==> config.mk <==
export PLATFORM = ihp-sg13g2
export DESIGN_NAME = core_axi_lite_master
export DESIGN_NICKNAME = d
export VERILOG_FILES = /design/src/rtl/core_axi_lite_master.sv
export SDC_FILE = /design/constraint.sdc
export NUM_CORES = 1
export LEC_CHECK = 0
export ABC_CLOCK_PERIOD_IN_PS = 1550
export BUFFER_PORTS_ARGS = -buffer_cell sg13g2_buf_2
export CAP_MARGIN = 20
export CORE_ASPECT_RATIO = 1.25
export CORE_MARGIN = 22
export CORE_UTILIZATION = 42
export DETAILED_ROUTE_END_ITERATION = 10
export PLACE_DENSITY = 0.83
export REMOVE_ABC_BUFFERS = 1
export SLEW_MARGIN = 20
export SYNTH_ARGS = -nofsm -noshare
export SYNTH_HDL_FRONTEND = slang
export SYNTH_SLANG_ARGS = --single-unit
==> constraint.sdc <==
create_clock -name clk -period 1.55 [get_ports clk]
set_clock_uncertainty 0.15 [all_clocks]
set_input_delay 0.155 -clock clk [delete_from_list [all_inputs] [get_ports clk]]
set_output_delay 0.155 -clock clk [all_outputs]
set_load 0.05 [all_outputs]
==> src/rtl/core_axi_lite_master.sv <==
// core_axi_lite_master
// Initiator end of the memory AXI-lite link. A core-side request is turned into
// exactly one AXI-lite write (AW+W+B) or one read (AR+R). The core holds the
// request until valid_core pulses.
//
// Ports
//   clk, rstn              clock (posedge) and asynchronous active-low reset
//   addr_core              request address
//   wdata_core/wmask_core  write data and byte strobes
//   wen_core/ren_core      write / read request, held until valid_core
//   rdata_core             registered read data, valid with valid_core, held after
//   valid_core             one-cycle completion pulse
//   err_core               one-cycle pulse with valid_core on a non-OKAY response
//   debug_axi_wstate/rstate  write / read FSM state
//   aw*/w*/b*/ar*/r*       AXI-lite master channels; all master outputs registered
module core_axi_lite_master #(
    parameter int unsigned C_M_AXI_DATA_WIDTH = 64,
    parameter int unsigned C_M_AXI_ADDR_WIDTH = 64
) (
    input  logic                            clk,
    input  logic                            rstn,

    // core side
    input  logic [C_M_AXI_ADDR_WIDTH-1:0]   addr_core,
    input  logic [C_M_AXI_DATA_WIDTH-1:0]   wdata_core,
    input  logic [C_M_AXI_DATA_WIDTH/8-1:0] wmask_core,
    input  logic                            wen_core,
    input  logic                            ren_core,
    output logic [C_M_AXI_DATA_WIDTH-1:0]   rdata_core,
    output logic                            valid_core,
    output logic                            err_core,
    output logic [1:0]                      debug_axi_wstate,
    output logic [1:0]                      debug_axi_rstate,

    // AXI-lite write address channel
    output logic [C_M_AXI_ADDR_WIDTH-1:0]   awaddr,
    output logic                            awvalid,
    input  logic                            awready,

    // AXI-lite write data channel
    output logic [C_M_AXI_DATA_WIDTH-1:0]   wdata,
    output logic [C_M_AXI_DATA_WIDTH/8-1:0] wstrb,
    output logic                            wvalid,
    input  logic                            wready,

    // AXI-lite write response channel
    input  logic [1:0]                      bresp,
    input  logic                            bvalid,
    output logic                            bready,

    // AXI-lite read address channel
    output logic [C_M_AXI_ADDR_WIDTH-1:0]   araddr,
    output logic                            arvalid,
    input  logic                            arready,

    // AXI-lite read data channel
    input  logic [C_M_AXI_DATA_WIDTH-1:0]   rdata,
    input  logic [1:0]                      rresp,
    input  logic                            rvalid,
    output logic                            rready
);

    localparam int unsigned DW = C_M_AXI_DATA_WIDTH;
    localparam int unsigned AW = C_M_AXI_ADDR_WIDTH;
    localparam int unsigned SW = C_M_AXI_DATA_WIDTH / 8;

    localparam logic [1:0] W_IDLE = 2'b00;
    localparam logic [1:0] W_ADDR = 2'b01;
    localparam logic [1:0] W_RESP = 2'b10;
    localparam logic [1:0] W_DONE = 2'b11;

    localparam logic [1:0] R_IDLE = 2'b00;
    localparam logic [1:0] R_ADDR = 2'b01;
    localparam logic [1:0] R_DATA = 2'b10;
    localparam logic [1:0] R_DONE = 2'b11;

    logic [1:0]    w_state, w_state_d;
    logic [1:0]    r_state, r_state_d;

    logic [AW-1:0] awaddr_d;
    logic          awvalid_d;
    logic [DW-1:0] wdata_d;
    logic [SW-1:0] wstrb_d;
    logic          wvalid_d;
    logic          bready_d;
    logic [AW-1:0] araddr_d;
    logic          arvalid_d;
    logic          rready_d;
    logic [DW-1:0] rdata_core_d;
    logic          valid_core_d;
    logic          err_core_d;

    // A channel counts as accepted once its valid is low in W_ADDR, or its
    // handshake completes on this edge.
    logic          aw_ok;
    logic          w_ok;

    assign aw_ok = !awvalid || awready;
    assign w_ok  = !wvalid  || wready;

    assign debug_axi_wstate = w_state;
    assign debug_axi_rstate = r_state;

    // Next-state and next-output logic for both FSMs
    always_comb begin
        w_state_d    = w_state;
        r_state_d    = r_state;
        awaddr_d     = awaddr;
        awvalid_d    = awvalid;
        wdata_d      = wdata;
        wstrb_d      = wstrb;
        wvalid_d     = wvalid;
        bready_d     = bready;
        araddr_d     = araddr;
        arvalid_d    = arvalid;
        rready_d     = rready;
        rdata_core_d = rdata_core;
        valid_core_d = 1'b0;
        err_core_d   = 1'b0;

        // Write FSM; only starts when the read side is idle
        case (w_state)
            W_IDLE: begin
                if (wen_core && (r_state == R_IDLE)) begin
                    awaddr_d  = addr_core;
                    wdata_d   = wdata_core;
                    wstrb_d   = wmask_core;
                    awvalid_d = 1'b1;
                    wvalid_d  = 1'b1;
                    w_state_d = W_ADDR;
                end
            end
            W_ADDR: begin
                if (awready) begin
                    awvalid_d = 1'b0;
                end
                if (wready) begin
                    wvalid_d = 1'b0;
                end
                if (aw_ok && w_ok) begin
                    bready_d  = 1'b1;
                    w_state_d = W_RESP;
                end
            end
            W_RESP: begin
                if (bvalid) begin
                    bready_d     = 1'b0;
                    valid_core_d = 1'b1;
                    err_core_d   = (bresp != 2'b00);
                    w_state_d    = W_DONE;
                end
            end
            default: begin
                w_state_d = W_IDLE;
            end
        endcase

        // Read FSM; a concurrent write request takes priority
        case (r_state)
            R_IDLE: begin
                if (ren_core && !wen_core && (w_state == W_IDLE)) begin
                    araddr_d  = addr_core;
                    arvalid_d = 1'b1;
                    r_state_d = R_ADDR;
                end
            end
            R_ADDR: begin
                if (arready) begin
                    arvalid_d = 1'b0;
                    rready_d  = 1'b1;
                    r_state_d = R_DATA;
                end
            end
            R_DATA: begin
                if (rvalid) begin
                    rready_d     = 1'b0;
                    rdata_core_d = rdata;
                    valid_core_d = 1'b1;
                    err_core_d   = (rresp != 2'b00);
                    r_state_d    = R_DONE;
                end
            end
            default: begin
                r_state_d = R_IDLE;
            end
        endcase
    end

    // State and output registers
    always_ff @(posedge clk or negedge rstn) begin
        if (!rstn) begin
            w_state    <= W_IDLE;
            r_state    <= R_IDLE;
            awaddr     <= AW'(0);
            awvalid    <= 1'b0;
            wdata      <= DW'(0);
            wstrb      <= SW'(0);
            wvalid     <= 1'b0;
            bready     <= 1'b0;
            araddr     <= AW'(0);
            arvalid    <= 1'b0;
            rready     <= 1'b0;
            rdata_core <= DW'(0);
            valid_core <= 1'b0;
            err_core   <= 1'b0;
        end else begin
            w_state    <= w_state_d;
            r_state    <= r_state_d;
            awaddr     <= awaddr_d;
            awvalid    <= awvalid_d;
            wdata      <= wdata_d;
            wstrb      <= wstrb_d;
            wvalid     <= wvalid_d;
            bready     <= bready_d;
            araddr     <= araddr_d;
            arvalid    <= arvalid_d;
            rready     <= rready_d;
            rdata_core <= rdata_core_d;
            valid_core <= valid_core_d;
            err_core   <= err_core_d;
        end
    end

endmodule
# [Word-level counts from Yosys, hierarchy flattened]
# Index checks and enable logic that the tools add are counted.
[totals] ff_bits=275 latchBits=0 ram_bits=0 romBits=0 inputBits=213 word_cells=83 n_memories=0
[op_classes] n_addsub=0 n_mul=0 n_div=0 order_cmp=0 eq_ne=12 shifts=0 mux=30 bitwise_logic=0 n_reduce_logical=27
[op_table] cell="$reduce_and A3 Y1" n=7
[op_table] cell="$mux W1" n=17
[op_table] cell="$ne A2 B2 Y1 const B" n=7
[op_table] cell="$mux W2" n=6
[op_table] cell="$pmux W2 S3" n=2
[op_table] cell="$reduce_bool A2 Y1" n=6
[op_table] cell="$pmux W1 S2" n=5
[op_table] cell="$reduce_and A2 Y1" n=3
[op_table] cell="$eq A2 B1 Y1 const B" n=2
[op_table] cell="$eq A2 B2 Y1 const B" n=2
[op_table] cell="$logic_and A1 B1 Y1" n=4
[op_table] cell="$logic_not A2 Y1" n=2
[op_table] cell="$logic_not A1 Y1" n=3
[op_table] cell="$logic_or A1 B1 Y1" n=2
[op_table] cell="$ne A2 B1 Y1 const B" n=1

# [Depth between registers and ports, before layout]
# Gate-level depths: netlist of the first run.
[logic_depth] word_depth=5 mapped_depth=6

# [Least setup slack after synthesis of the first run]
# Ideal clock, no wire load.
[synth_path] kind="register to register" startpoint="register r_state[0] (netlist: debug_axi_rstate[0])" endpoint="register rdata_core[44]" setup_ns=0.123 arrival_ns=1.063 t_required_ns=1.277 setup_slack_ns=0.214 path_stages_with_launch=6 path_buffers=3 synth_period_minus_slack_ns=1.336 path_cell_list="dfrbpq_1 nand3b_1 buf_2 buf_2 buf_2 mux2_1"
[synth_via] elab_chain_len=2
[synth_lines] element="from (decl)" line_no="78" text="logic [1:0] r_state, r_state_d;"
[synth_lines] element="from (signal assigned)" line_no="208" text="r_state <= r_state_d;"
[synth_lines] element="$eq A2 B2 Y1" line_no="159" text="case (r_state)"
[synth_lines] element="$reduce_and A2 Y1 (no line)"
[synth_lines] element="to (signal assigned)" line_no="218" text="rdata_core <= rdata_core_d;"
[synth_lines] element="to (decl)" line_no="29" text="output logic [C_M_AXI_DATA_WIDTH-1:0] rdata_core,"
# No other way between the ends.
# A chain may end at the register's enable or synchronous reset.

# [Worst setup path in the final report of the first run]
[layout_path] startpoint="register r_state[0] (netlist: debug_axi_rstate[0])" endpoint="register rdata_core[13]"
# Same word-level chain as after synthesis.

==> impl_metrics.prom, run 1 <==
# TYPE chip_impl_metric gauge
chip_impl_info{name="run_status",value="finished clean"} 1
chip_impl_metric{name="max_freq",unit="MHz"} 678
chip_impl_metric{name="worst-slew-pin-transition",unit="ps"} 257
chip_impl_metric{name="ctsLongestPathBuffers",unit=""} 3
chip_impl_metric{name="floorplan.die.height",unit="um"} 282
chip_impl_metric{name="finalCoreUtilization",unit="%"} 66.3
chip_impl_metric{name="synth-seq-cells",unit=""} 275
chip_impl_info{name="critPathCaptureType",value="flip-flop"} 1
chip_impl_metric{name="postPlaceCellArea",unit="um2"} 24000
chip_impl_metric{name="dr_wl_metal3",unit="mm"} 24.4
chip_impl_info{name="holdCritPathClass",value="in2reg"} 1
chip_impl_metric{name="timing.critical_path.fanout_max",unit=""} 8
chip_impl_metric{name="powerDensity",unit="nW/um2"} 1210
chip_impl_metric{name="fin_nets",unit=""} 1651
chip_impl_metric{name="post-route-drc-count",unit=""} 0
chip_impl_metric{name="synth_simple_gate_area_share",unit="%"} 1.32
chip_impl_metric{name="postSynthCellCount",unit=""} 609
chip_impl_metric{name="yosys.area_share.xor_xnor",unit="%"} 0
chip_impl_metric{name="clk_latency",unit="ps"} 300
chip_impl_metric{name="detailedRoute.firstPassIterationCount",unit=""} 4
chip_impl_metric{name="buffer_ports.inserted",unit=""} 487
chip_impl_metric{name="setup-violations-final",unit=""} 0
chip_impl_metric{name="global_route.overflow_total",unit=""} 0
chip_impl_info{name="cts_tree",value="done"} 1
chip_impl_metric{name="crit_required",unit="ps"} 1570
chip_impl_metric{name="antenna_found_initial",unit=""} 0
chip_impl_metric{name="p_total",unit="mW"} 35.9
chip_impl_metric{name="register_area",unit="um2"} 13500
chip_impl_metric{name="total_number_of_h_tree_levels",unit=""} 3
chip_impl_metric{name="routabilityCongestion",unit=""} 0.612
chip_impl_metric{name="max-slew-margin-rel",unit="%"} 89.7
chip_impl_metric{name="drv_fanout",unit=""} 0
chip_impl_metric{name="worst_slack_after_detailed_placement",unit="ps"} 20.3
chip_impl_metric{name="top_level_ports",unit=""} 488
chip_impl_metric{name="pwr-share-comb",unit="%"} 37.8
chip_impl_metric{name="vias",unit=""} 8547
chip_impl_metric{name="final_max_slew_viol_count",unit=""} 0
chip_impl_metric{name="detailroute.wirelength.metal4",unit="mm"} 2.31
chip_impl_metric{name="max-vdd-ir-drop",unit="uV"} 19600
chip_impl_metric{name="die_w",unit="um"} 235
chip_impl_metric{name="nWellTaps",unit=""} 0
chip_impl_metric{name="vias_per_cell",unit=""} 5.93
chip_impl_metric{name="numClockSinks",unit=""} 275
chip_impl_metric{name="finalWirelength",unit="mm"} 58.8
chip_impl_metric{name="synth_compound_area_share",unit="%"} 0.418
chip_impl_metric{name="net_sw_share",unit="%"} 34.3
chip_impl_metric{name="start_util",unit="%"} 42.8
chip_impl_metric{name="synth.distinct_cells",unit=""} 20
chip_impl_metric{name="syn2layout_area_growth",unit="%"} 55.0
chip_impl_metric{name="layout.cell_area.non_filler",unit="um2"} 29600
chip_impl_metric{name="fin_cells",unit=""} 1442
chip_impl_metric{name="dr.first_iter.drc_count",unit=""} 430
chip_impl_metric{name="clkPwrFrac",unit="%"} 17.7
chip_impl_metric{name="placed_cells_incl_taps",unit=""} 1179
chip_impl_info{name="criticalPathCategory",value="reg2reg"} 1
chip_impl_metric{name="num-fill-cells",unit=""} 1751
chip_impl_metric{name="grt.total_usage",unit="%"} 11.3
chip_impl_metric{name="floorplan.core_area",unit="um2"} 44700
chip_impl_info{name="cts.root.buffer_cell",value="sg13g2_buf_8"} 1
chip_impl_metric{name="setup_slack",unit="ps"} 74.7
chip_impl_metric{name="max_cap_violations",unit=""} 0
chip_impl_metric{name="multi_input_comb_area",unit="um2"} 5140
chip_impl_info{name="dominant_combinational_cell_family_by_area_after_synthesis",value="multiplexers"} 1
chip_impl_metric{name="synthMuxAreaShare",unit="%"} 25.2
chip_impl_metric{name="layout_min_cycle_time",unit="ps"} 1480
chip_impl_metric{name="dp_hpwl",unit="mm"} 39.8
chip_impl_metric{name="post_route_cells_drive_above_1_share",unit="%"} 40.2
chip_impl_metric{name="grt_start_max_net_pins",unit=""} 9
chip_impl_metric{name="timing.critical_path.arrival",unit="ps"} 1490
chip_impl_metric{name="grt_first_pass_wirelength",unit="mm"} 82.5
chip_impl_info{name="worstSetupStartpointType",value="flip-flop"} 1
chip_impl_metric{name="synth_seq_area_share",unit="%"} 70.6
chip_impl_metric{name="die_area",unit="um2"} 66300
chip_impl_metric{name="seq_power_share",unit="%"} 44.5
chip_impl_metric{name="fp-row-count",unit=""} 62
chip_impl_metric{name="net-switching-power",unit="mW"} 12.3
chip_impl_metric{name="yosysWarnings",unit=""} 1
chip_impl_metric{name="number_of_global_route_vias_before_repair",unit=""} 9085
chip_impl_metric{name="metal2_length",unit="mm"} 32.1
chip_impl_metric{name="clk_pin_slew",unit="ps"} 30
chip_impl_metric{name="final_antenna_net_count",unit=""} 0
chip_impl_metric{name="cts-buffers-inserted",unit=""} 44
chip_impl_metric{name="syn_area_per_cell",unit="um2"} 31.4
chip_impl_metric{name="timing.final.crit_share",unit="%"} 95.2
chip_impl_metric{name="diodes",unit=""} 0
chip_impl_metric{name="timing_hold_violations_final",unit=""} 0
chip_impl_metric{name="route.detailed.wl_per_inst",unit="um"} 40.8
chip_impl_metric{name="power.leakage",unit="nW"} 1290
chip_impl_metric{name="power_report.internal_total",unit="mW"} 23.6
chip_impl_info{name="rsz0062_at_grt",value="yes"} 1
chip_impl_metric{name="synthesis.area",unit="um2"} 19100
-- metal layers --
metal,part of all wire [%],up-vias,global-route usage [%]
Metal3,42,267,16.4
Metal5,0,-,0
Metal1,-,4054,-
Metal2,55,4226,29.8
Metal4,3.9,0,0.575
-- critical path, cell delays in order, from the launching register on --
cell and delay (ps):
sg13g2_dfrbpq_1 180, sg13g2_buf_1 120, sg13g2_nand3b_1 240, sg13g2_buf_2 180, sg13g2_buf_2 100, sg13g2_buf_1 180
sg13g2_mux2_1 190
-- area by class of cell --
| class | instances | area share, % |
|---|---|---|
| sequential | 275 | 45.5 |
| inverter | 3 | 0.0552 |
| timing repair buffer | 814 | 30.0 |
| clock buffer | 50 | 7.00 |
| multi-input combinational | 300 | 17.4 |
-- cells by family (layout without fill, tap and decap cells) --
| group | Yosys count | count (layout) |
|---|---|---|
| AND/OR/NAND/NOR | 27 | 27 |
| multiplexers | 265 | 265 |
| flip-flops | 275 | 275 |
| AO/OA/AOI/OAI | 8 | 8 |
| buffers and inverters | 34 | 867 |
-- what timing repair did --
| action | in CTS | in global routing |
|---|---|---|
| hold endpoints to repair | 273 | 0 |
| gates resized for setup | 0 | 4 |
| hold buffers | 211 | 0 |
| endpoints found under the setup margin | 0 | 67 |
| setup buffers | 0 | 2 |
-- synthesized netlist by cell type --
| library cell | number | area, um2 |
|---|---|---|
| sg13g2_o21ai_1 | 5 | 45.4 |
| sg13g2_inv_1 | 3 | 16.3 |
| sg13g2_a21o_1 | 2 | 25.4 |
| sg13g2_a21oi_1 | 1 | 9.07 |
| sg13g2_buf_1 | 4 | 29.0 |
| sg13g2_mux2_1 | 265 | 4810 |
| sg13g2_nor3_1 | 1 | 9.07 |
| sg13g2_buf_8 | 4 | 94.3 |
| sg13g2_nor2b_1 | 5 | 45.4 |
| sg13g2_nor2_1 | 4 | 29.0 |
| sg13g2_nand3_1 | 2 | 18.1 |
| sg13g2_nand3b_1 | 3 | 38.1 |
| sg13g2_or4_1 | 1 | 14.5 |
| sg13g2_buf_2 | 4 | 36.3 |
| sg13g2_nor4_2 | 1 | 21.8 |
| sg13g2_dfrbpq_1 | 275 | 13500 |
| sg13g2_buf_4 | 18 | 261 |
| sg13g2_nand2_1 | 8 | 58.1 |
| sg13g2_and2_1 | 2 | 18.1 |
| sg13g2_buf_16 | 1 | 45.4 |
-- per-stage QoR --
step                      hold slack (ps)  setup TNS [ps]
final                                 113               0
after global placement                137               0
after floorplan                       102         -578330
after CTS                             104               0
after global routing                  111            -295
after detailed placement              141               0
-- layout by cell type, fill, tap and decap left out, drive strengths merged --
cell type / n
mux2: 265
dlygate4sd3: 211
or4: 1
a21o: 2
nor2: 4
nor3: 1
nand3: 2
o21ai: 5
buf: 653
inv: 3
dfrbpq: 275
nor4: 1
a21oi: 1
nor2b: 5
nand3b: 3
nand2: 8
and2: 2
-- power by group through the flow --
stage	combinational (mW)	clock [mW]	sequential [mW]
after floorplan	3.72	0	21.3
after global placement	12.8	0	15.8
after detailed placement	13.0	0	15.8
after CTS	13.4	6.32	15.8
after global routing	14.1	6.61	16.2
final	13.6	6.34	16.0
-- flip-flops by register name, indices dropped and copies added (netlist names) --
signal            count
araddr               64
awaddr               64
rdata_core           64
wdata                64
wstrb                 8
debug_axi_rstate      2
debug_axi_wstate      2
arvalid               1
awvalid               1
bready                1
err_core              1
rready                1
valid_core            1
wvalid                1
-- final timing paths --
path | cells after the start | start | to | slack [ps]
setup / recovery | 6 | debug_axi_rstate[0]$_DFFE_PN0P_ | rdata_core[13]$_DFFE_PN0P_ | 70
hold / removal | 4 | ren_core | araddr[32]$_DFFE_PN0P_ | 110
setup reg to reg | 6 | debug_axi_rstate[0]$_DFFE_PN0P_ | rdata_core[13]$_DFFE_PN0P_ | 70
hold reg to reg | 2 | bready$_DFFE_PN0P_ | bready$_DFFE_PN0P_ | 140
max in group asynchronous | 5 | rstn | araddr[1]$_DFFE_PN0P_ | 620
min in group asynchronous | 2 | rstn | wdata[6]$_DFFE_PN0P_ | 130
(Power assumes the default switching activity.)
==> run 2: changes to the inputs <==
--- a/config.mk
+++ b/config.mk
@@ -8,12 +8,12 @@
 export ABC_CLOCK_PERIOD_IN_PS = 1550
 export BUFFER_PORTS_ARGS = -buffer_cell sg13g2_buf_2
 export CAP_MARGIN = 20
-export CORE_ASPECT_RATIO = 1.25
 export CORE_MARGIN = 22
 export CORE_UTILIZATION = 42
 export DETAILED_ROUTE_END_ITERATION = 10
 export PLACE_DENSITY = 0.83
 export REMOVE_ABC_BUFFERS = 1
+export SETUP_SLACK_MARGIN = 0.15
 export SLEW_MARGIN = 20
 export SYNTH_ARGS = -nofsm -noshare
 export SYNTH_HDL_FRONTEND = slang
==> run 2 against run 1 <==
Compared with the run above: setup slack better by 100 ps; maximum frequency grew 7.5%; sequential power about the same; worst hold slack worse by 37 ps; final area is 0.12% higher; sequential share of layout area about the same; count of clock-buffer cells in the layout stayed put; clock power up 0.8%; register-to-register slack gained 100 ps; global-route usage grew 0.16 points; via count hardly changed; die area down 0.18%; critical endpoint is now wdata[31]$_DFFE_PN0P_; highest routed layer unchanged.
==> impl_metrics.prom, run 2 (synthesized netlist as in run 1, its figures left out) <==
# TYPE chip_impl_metric gauge
chip_impl_metric{name="top_level_ports",unit=""} 488
chip_impl_metric{name="dp_hpwl",unit="mm"} 40.4
chip_impl_metric{name="detailedRoute.firstPassIterationCount",unit=""} 4
chip_impl_metric{name="timing_hold_violations_final",unit=""} 0
chip_impl_metric{name="nWellTaps",unit=""} 0
chip_impl_metric{name="max_cap_violations",unit=""} 0
chip_impl_metric{name="ctsLongestPathBuffers",unit=""} 3
chip_impl_metric{name="grt.total_usage",unit="%"} 11.5
chip_impl_metric{name="global_route.overflow_total",unit=""} 0
chip_impl_metric{name="vias",unit=""} 8555
chip_impl_info{name="cts_tree",value="done"} 1
chip_impl_metric{name="worst-slew-pin-transition",unit="ps"} 280
chip_impl_metric{name="start_util",unit="%"} 42.3
chip_impl_metric{name="cts-buffers-inserted",unit=""} 44
chip_impl_metric{name="numClockSinks",unit=""} 275
chip_impl_metric{name="dr.first_iter.drc_count",unit=""} 457
chip_impl_metric{name="total_neg_setup_slack",unit="ps"} 0
chip_impl_metric{name="final_max_slew_viol_count",unit=""} 0
chip_impl_metric{name="final.hold.worst_slack",unit="ps"} 76.1
chip_impl_metric{name="placed_cells_incl_taps",unit=""} 1171
chip_impl_metric{name="powerDensity",unit="nW/um2"} 1220
chip_impl_info{name="critical-path-top-cell-by-count",value="sg13g2_buf_2"} 1
chip_impl_info{name="worstSetupStartpointType",value="flip-flop"} 1
chip_impl_info{name="holdCritPathClass",value="in2reg"} 1
chip_impl_metric{name="critPathMaxStageDelay",unit="ps"} 200
chip_impl_metric{name="syn2layout_area_growth",unit="%"} 55.2
chip_impl_info{name="critPathCaptureType",value="flip-flop"} 1
chip_impl_metric{name="vias_per_cell",unit=""} 5.96
chip_impl_info{name="timing.critical_path.slowest_stage_cell",value="sg13g2_nor4_2"} 1
chip_impl_metric{name="total_number_of_h_tree_levels",unit=""} 3
chip_impl_metric{name="timing.critical_path.fanout_max",unit=""} 8
chip_impl_metric{name="timing.critical_path.arrival",unit="ps"} 1400
chip_impl_metric{name="layout.cell_area.non_filler",unit="um2"} 29600
chip_impl_metric{name="setup-violations-final",unit=""} 0
chip_impl_metric{name="post_route_cells_drive_above_1_share",unit="%"} 41.3
chip_impl_info{name="run_status",value="finished clean"} 1
chip_impl_info{name="commonest_cells_after_routing_fill_and_taps_aside",value="516 x sg13g2_buf_2, 273 x sg13g2_dfrbpq_1, 265 x sg13g2_mux2_1"} 1
chip_impl_metric{name="layout_min_cycle_time",unit="ps"} 1370
chip_impl_info{name="cp_cell_sequence",value="nor4_2 -> buf_1 -> nand2_2 -> buf_8 -> buf_2 -> buf_2 -> mux2_1"} 1
chip_impl_metric{name="finalWirelength",unit="mm"} 60.2
chip_impl_metric{name="die_w",unit="um"} 257
chip_impl_metric{name="clk_pin_slew",unit="ps"} 30
chip_impl_metric{name="die_area",unit="um2"} 66200
chip_impl_metric{name="fin_cells",unit=""} 1435
chip_impl_metric{name="floorplan.core_area",unit="um2"} 45100
chip_impl_metric{name="clk_latency",unit="ps"} 300
chip_impl_metric{name="buffer_ports.inserted",unit=""} 487
chip_impl_metric{name="max-vdd-ir-drop",unit="uV"} 12900
chip_impl_metric{name="floorplan.die.height",unit="um"} 257
chip_impl_metric{name="crit_required",unit="ps"} 1580
chip_impl_metric{name="fp-row-count",unit=""} 56
chip_impl_metric{name="route.detailed.wl_per_inst",unit="um"} 42.0
chip_impl_metric{name="final_antenna_net_count",unit=""} 0
chip_impl_metric{name="max-slew-margin-rel",unit="%"} 88.8
chip_impl_metric{name="postPlaceCellArea",unit="um2"} 24000
chip_impl_metric{name="grt_first_pass_wirelength",unit="mm"} 83.5
chip_impl_info{name="criticalPathCategory",value="reg2reg"} 1
chip_impl_metric{name="number_of_global_route_vias_before_repair",unit=""} 9223
chip_impl_metric{name="max_freq",unit="MHz"} 729
chip_impl_metric{name="antenna_found_initial",unit=""} 0
chip_impl_info{name="most_frequent_standard_cell_in_the_layout_excluding_fill_and_tap_cells",value="sg13g2_buf_2"} 1
chip_impl_metric{name="fin_nets",unit=""} 1644
chip_impl_info{name="cts.root.buffer_cell",value="sg13g2_buf_8"} 1
chip_impl_metric{name="drv_fanout",unit=""} 0
chip_impl_metric{name="timing.final.crit_share",unit="%"} 88.5
chip_impl_metric{name="finalCoreUtilization",unit="%"} 65.7
chip_impl_metric{name="power.leakage",unit="nW"} 1320
chip_impl_metric{name="grt_start_max_net_pins",unit=""} 9
chip_impl_metric{name="routabilityCongestion",unit=""} 0.637
chip_impl_info{name="rsz0062_at_grt",value="yes"} 1
chip_impl_metric{name="post-route-drc-count",unit=""} 0
chip_impl_metric{name="diodes",unit=""} 0
run 2: final timing paths:
check | start | end | slack (ps) | depth (start not counted)
max in group asynchronous | rstn | arvalid$_DFFE_PN0P_ | 340 | 6
min in group asynchronous | rstn | awaddr[36]$_DFFE_PN0P_ | 370 | 3
hold reg to reg | debug_axi_wstate[0]$_DFFE_PN0P_ | debug_axi_wstate[1]$_DFFE_PN0P_ | 150 | 1
hold / removal | ren_core | arvalid$_DFFE_PN0P_ | 80 | 5
setup / recovery | debug_axi_wstate[0]$_DFFE_PN0P_ | wdata[31]$_DFFE_PN0P_ | 180 | 7
setup reg to reg | debug_axi_wstate[0]$_DFFE_PN0P_ | wdata[31]$_DFFE_PN0P_ | 180 | 7
run 2: layout make-up:
| type | count | area [um2] |
|---|---|---|
| fill | 1774 | 15500 |
| sequential | 275 | 13500 |
| timing repair buffer | 807 | 8920 |
| multi-input combinational | 300 | 5140 |
| clock buffer | 50 | 2070 |
| inverter | 3 | 16.3 |
run 2: critical path: cells and delay by family (launching register included):
kind                   cells  cell delay (ps)
flip-flops                 1              190
multiplexers               1              160
buffers and inverters      4              470
AND/OR/NAND/NOR            2              280
run 2: stage by stage:
| stage | power, mW | setup WS [ps] |
|---|---|---|
| 2_1_floorplan | 25.0 | -2620 |
| 3_3_place_gp | 28.5 | 172 |
| 3_5_place_dp | 28.8 | 15.7 |
| 4_1_cts | 35.5 | 143 |
| 5_1_grt | 37.0 | 113 |
| 6_report | 36.0 | 178 |
run 2: power breakdown:
group	switching [mW]	internal (mW)
combinational	8.80	4.86
sequential	1.46	14.5
clock	2.14	4.25
total	12.4	23.6
run 2: metal layers:
metal	up-vias	wire length [um]	GRT usage, %
Metal1	4027	-	-
Metal4	0	1940	0.611
Metal2	4307	31900	28.8
Metal3	221	26400	17.8
Metal5	-	0	0
run 2: what timing repair did:
| action | CTS | global route |
|---|---|---|
| hold buffers | 210 | 0 |
| hold endpoints to repair | 274 | 0 |
| pin swaps | 1 | 3 |
| endpoints found under the setup margin | 52 | 199 |
| gates resized for setup | 5 | 28 |
| setup buffers | 1 | 3 |
==> run 3: changes to the inputs <==
--- a/config.mk
+++ b/config.mk
@@ -5,11 +5,12 @@
 export SDC_FILE = /design/constraint.sdc
 export NUM_CORES = 1
 export LEC_CHECK = 0
-export ABC_CLOCK_PERIOD_IN_PS = 1550
+export ABC_CLOCK_PERIOD_IN_PS = 1680
 export BUFFER_PORTS_ARGS = -buffer_cell sg13g2_buf_2
 export CAP_MARGIN = 20
 export CORE_MARGIN = 22
 export CORE_UTILIZATION = 42
+export CTS_CLUSTER_SIZE = 4
 export DETAILED_ROUTE_END_ITERATION = 10
 export PLACE_DENSITY = 0.83
 export REMOVE_ABC_BUFFERS = 1
==> constraint.sdc (replaced) <==
create_clock -name clk -period 1.68 [get_ports clk]
set_clock_uncertainty 0.15 [all_clocks]
set_input_delay 0.168 -clock clk [delete_from_list [all_inputs] [get_ports clk]]
set_output_delay 0.168 -clock clk [all_outputs]
set_load 0.02 [all_outputs]
==> run 3 against run 2 <==
Compared with the run above: the flow now finishes with violations (max-fanout violations); final area rose by 7.6%; sequential power fell by 7%; die area did not move; core utilization rose by 5.0 points; wire length rose by 5.8%; global-route usage rose by 0.77 points; sequential share of layout area fell by 3.2 points; count of clock-buffer cells in the layout rose by 47; power fell by 2.6%; critical endpoint is now rdata_core[11]$_DFFE_PN0P_.
==> impl_metrics.prom, run 3 (synthesized netlist as in run 1, its figures left out) <==
# TYPE chip_impl_metric gauge
chip_impl_metric{name="worst-slew-pin-transition",unit="ps"} 282
chip_impl_info{name="holdCritPathClass",value="in2async"} 1
chip_impl_metric{name="layout_min_cycle_time",unit="ps"} 1480
chip_impl_metric{name="clk_latency",unit="ps"} 400
chip_impl_info{name="rsz0062_at_grt",value="no"} 1
chip_impl_metric{name="max_cap_violations",unit=""} 0
chip_impl_metric{name="clkPwrFrac",unit="%"} 32.0
chip_impl_metric{name="net-switching-power",unit="mW"} 9.03
chip_impl_metric{name="crit_required",unit="ps"} 1800
chip_impl_metric{name="critPathMaxStageDelay",unit="ps"} 260
chip_impl_metric{name="postPlaceCellArea",unit="um2"} 23900
chip_impl_metric{name="floorplan.die.height",unit="um"} 257
chip_impl_metric{name="detailroute.wirelength.metal4",unit="mm"} 2.45
chip_impl_metric{name="final_antenna_net_count",unit=""} 0
chip_impl_info{name="worstSetupStartpointType",value="flip-flop"} 1
chip_impl_metric{name="grt_start_max_net_pins",unit=""} 17
chip_impl_metric{name="placed_cells_incl_taps",unit=""} 1166
chip_impl_info{name="commonest_cells_after_routing_fill_and_taps_aside",value="514 x sg13g2_buf_2, 274 x sg13g2_dfrbpq_1, 265 x sg13g2_mux2_1"} 1
chip_impl_metric{name="clk_pin_slew",unit="ps"} 20
chip_impl_metric{name="number_of_global_route_vias_before_repair",unit=""} 9529
chip_impl_metric{name="power_report.internal_total",unit="mW"} 26.1
chip_impl_info{name="topRoutingLayerUsed",value="Metal4"} 1
chip_impl_metric{name="ctsLongestPathBuffers",unit=""} 3
chip_impl_metric{name="cts-buffers-inserted",unit=""} 86
chip_impl_metric{name="final.hold.worst_slack",unit="ps"} 59.0
chip_impl_info{name="cts.root.buffer_cell",value="sg13g2_buf_8"} 1
chip_impl_metric{name="seq_power_share",unit="%"} 42.2
chip_impl_metric{name="metal2_length",unit="mm"} 33.9
chip_impl_info{name="most_frequent_standard_cell_in_the_layout_excluding_fill_and_tap_cells",value="sg13g2_buf_2"} 1
chip_impl_metric{name="route.detailed.wl_per_inst",unit="um"} 43.1
chip_impl_metric{name="finalCoreUtilization",unit="%"} 70.7
chip_impl_metric{name="vias_per_cell",unit=""} 6.07
chip_impl_metric{name="powerDensity",unit="nW/um2"} 1100
chip_impl_info{name="timing.critical_path.max_delay_family",value="buffers and inverters"} 1
chip_impl_metric{name="timing.critical_path.arrival",unit="ps"} 1600
chip_impl_metric{name="total_number_of_h_tree_levels",unit=""} 4
chip_impl_metric{name="top_level_ports",unit=""} 488
chip_impl_metric{name="die_w",unit="um"} 257
chip_impl_metric{name="nWellTaps",unit=""} 0
chip_impl_info{name="critPathCaptureType",value="flip-flop"} 1
chip_impl_metric{name="post_route_cells_drive_above_1_share",unit="%"} 43.0
chip_impl_metric{name="grt_first_pass_wirelength",unit="mm"} 88.2
chip_impl_metric{name="layout.cell_area.non_filler",unit="um2"} 31900
chip_impl_metric{name="grt.total_usage",unit="%"} 12.3
chip_impl_metric{name="max-vdd-ir-drop",unit="uV"} 17300
chip_impl_metric{name="fin_cells",unit=""} 1478
chip_impl_metric{name="antenna_found_initial",unit=""} 0
chip_impl_metric{name="buffer_ports.inserted",unit=""} 487
chip_impl_metric{name="drv_fanout",unit=""} 1
chip_impl_metric{name="routabilityCongestion",unit=""} 0.642
chip_impl_metric{name="max-slew-margin-rel",unit="%"} 88.8
chip_impl_metric{name="fin_nets",unit=""} 1681
chip_impl_info{name="cts_tree",value="done"} 1
chip_impl_metric{name="pwr-share-comb",unit="%"} 25.9
chip_impl_metric{name="numClockSinks",unit=""} 275
chip_impl_metric{name="dr.first_iter.drc_count",unit=""} 667
chip_impl_metric{name="global_route.overflow_total",unit=""} 0
chip_impl_metric{name="max_freq",unit="MHz"} 675
chip_impl_metric{name="dp_hpwl",unit="mm"} 40.1
chip_impl_metric{name="start_util",unit="%"} 42.3
chip_impl_info{name="criticalPathCategory",value="reg2reg"} 1
chip_impl_metric{name="finalWirelength",unit="mm"} 63.7
chip_impl_metric{name="num-fill-cells",unit=""} 1559
chip_impl_metric{name="power.leakage",unit="nW"} 1260
chip_impl_metric{name="diodes",unit=""} 0
chip_impl_metric{name="syn2layout_area_growth",unit="%"} 67.0
chip_impl_metric{name="timing.critical_path.fanout_max",unit=""} 8
chip_impl_metric{name="vias",unit=""} 8969
chip_impl_info{name="violations",value="max-fanout violations"} 1
chip_impl_metric{name="cp_num_buf_inv",unit=""} 3
chip_impl_metric{name="final_max_slew_viol_count",unit=""} 0
chip_impl_metric{name="detailedRoute.firstPassIterationCount",unit=""} 4
chip_impl_info{name="timing.critical_path.slowest_stage_cell",value="sg13g2_dfrbpq_1"} 1
chip_impl_info{name="run_status",value="finished with violations"} 1
chip_impl_metric{name="net_sw_share",unit="%"} 25.7
chip_impl_metric{name="die_area",unit="um2"} 66200
chip_impl_metric{name="setup-violations-final",unit=""} 0
chip_impl_info{name="cp_cell_sequence",value="nand3b_1 -> buf_4 -> buf_2 -> buf_1 -> mux2_1"} 1
chip_impl_metric{name="floorplan.core_area",unit="um2"} 45100
chip_impl_metric{name="timing_hold_violations_final",unit=""} 0
chip_impl_metric{name="post-route-drc-count",unit=""} 0
chip_impl_metric{name="dr_wl_metal3",unit="mm"} 27.3
chip_impl_metric{name="fp-row-count",unit=""} 56
chip_impl_metric{name="timing.final.crit_share",unit="%"} 88.1
[run 3: worst paths after layout]
kind | from | end | slack, ps | cells after the start
min | rstn | wdata[0]$_DFFE_PN0P_ | 60 | 2
max in group asynchronous | rstn | wdata[61]$_DFFE_PN0P_ | 860 | 3
min in group clk | bready$_DFFE_PN0P_ | bready$_DFFE_PN0P_ | 160 | 2
max | debug_axi_rstate[0]$_DFFE_PN0P_ | rdata_core[11]$_DFFE_PN0P_ | 200 | 5
max reg2reg | debug_axi_rstate[0]$_DFFE_PN0P_ | rdata_core[11]$_DFFE_PN0P_ | 200 | 5
min reg2reg | bready$_DFFE_PN0P_ | bready$_DFFE_PN0P_ | 160 | 2
[run 3: power by group through the flow]
stage	Clock [mW]	Sequential (mW)	Combinational [mW]
detailed placement	0	14.6	8.34
finish	11.2	14.8	9.08
floorplan	0	16.2	3.53
global route	11.5	15.0	9.46
CTS	11.2	14.6	8.77
global placement	0	14.5	8.18
[run 3: area by class of cell]
type                    count  area, um2  area share, %
clock inverters             1       5.44         0.0171
multi-input cells         300       5140           16.1
clock buffers              97       4380           13.7
repair buffers            802       8870           27.8
flip-flops and latches    275      13500           42.3
inverters                   3       16.3         0.0512
[run 3: worst reg2reg max path: stages, from the launching register on]
cell,delay (ps)
sg13g2_dfrbpq_1,260
sg13g2_nand3b_1,150
sg13g2_buf_4,150
sg13g2_buf_2,140
sg13g2_buf_1,250
sg13g2_mux2_1,260
[run 3: through the flow]
stage	setup WS, ps	setup TNS, ps	total power [mW]
CTS	171	0	34.6
finish	199	0	35.1
global placement	204	0	22.7
floorplan	-2400	-516920	19.7
global route	152	0	36.0
detailed placement	120	0	22.9
[run 3: timing repair]
action / 4_1_cts / 5_1_grt
resized for setup: 1 / 25
hold buffers: 213 / 0
hold endpoints to repair: 274 / 0
setup buffers: 1 / 0
pin swaps: 1 / 2
endpoints found under the setup margin: 42 / 128
[run 3: metal layers]
layer	up-vias	GRT usage, %
Metal1	4127	-
Metal2	4546	31.6
Metal3	296	18.2
Metal4	0	0.824
Metal5	-	0
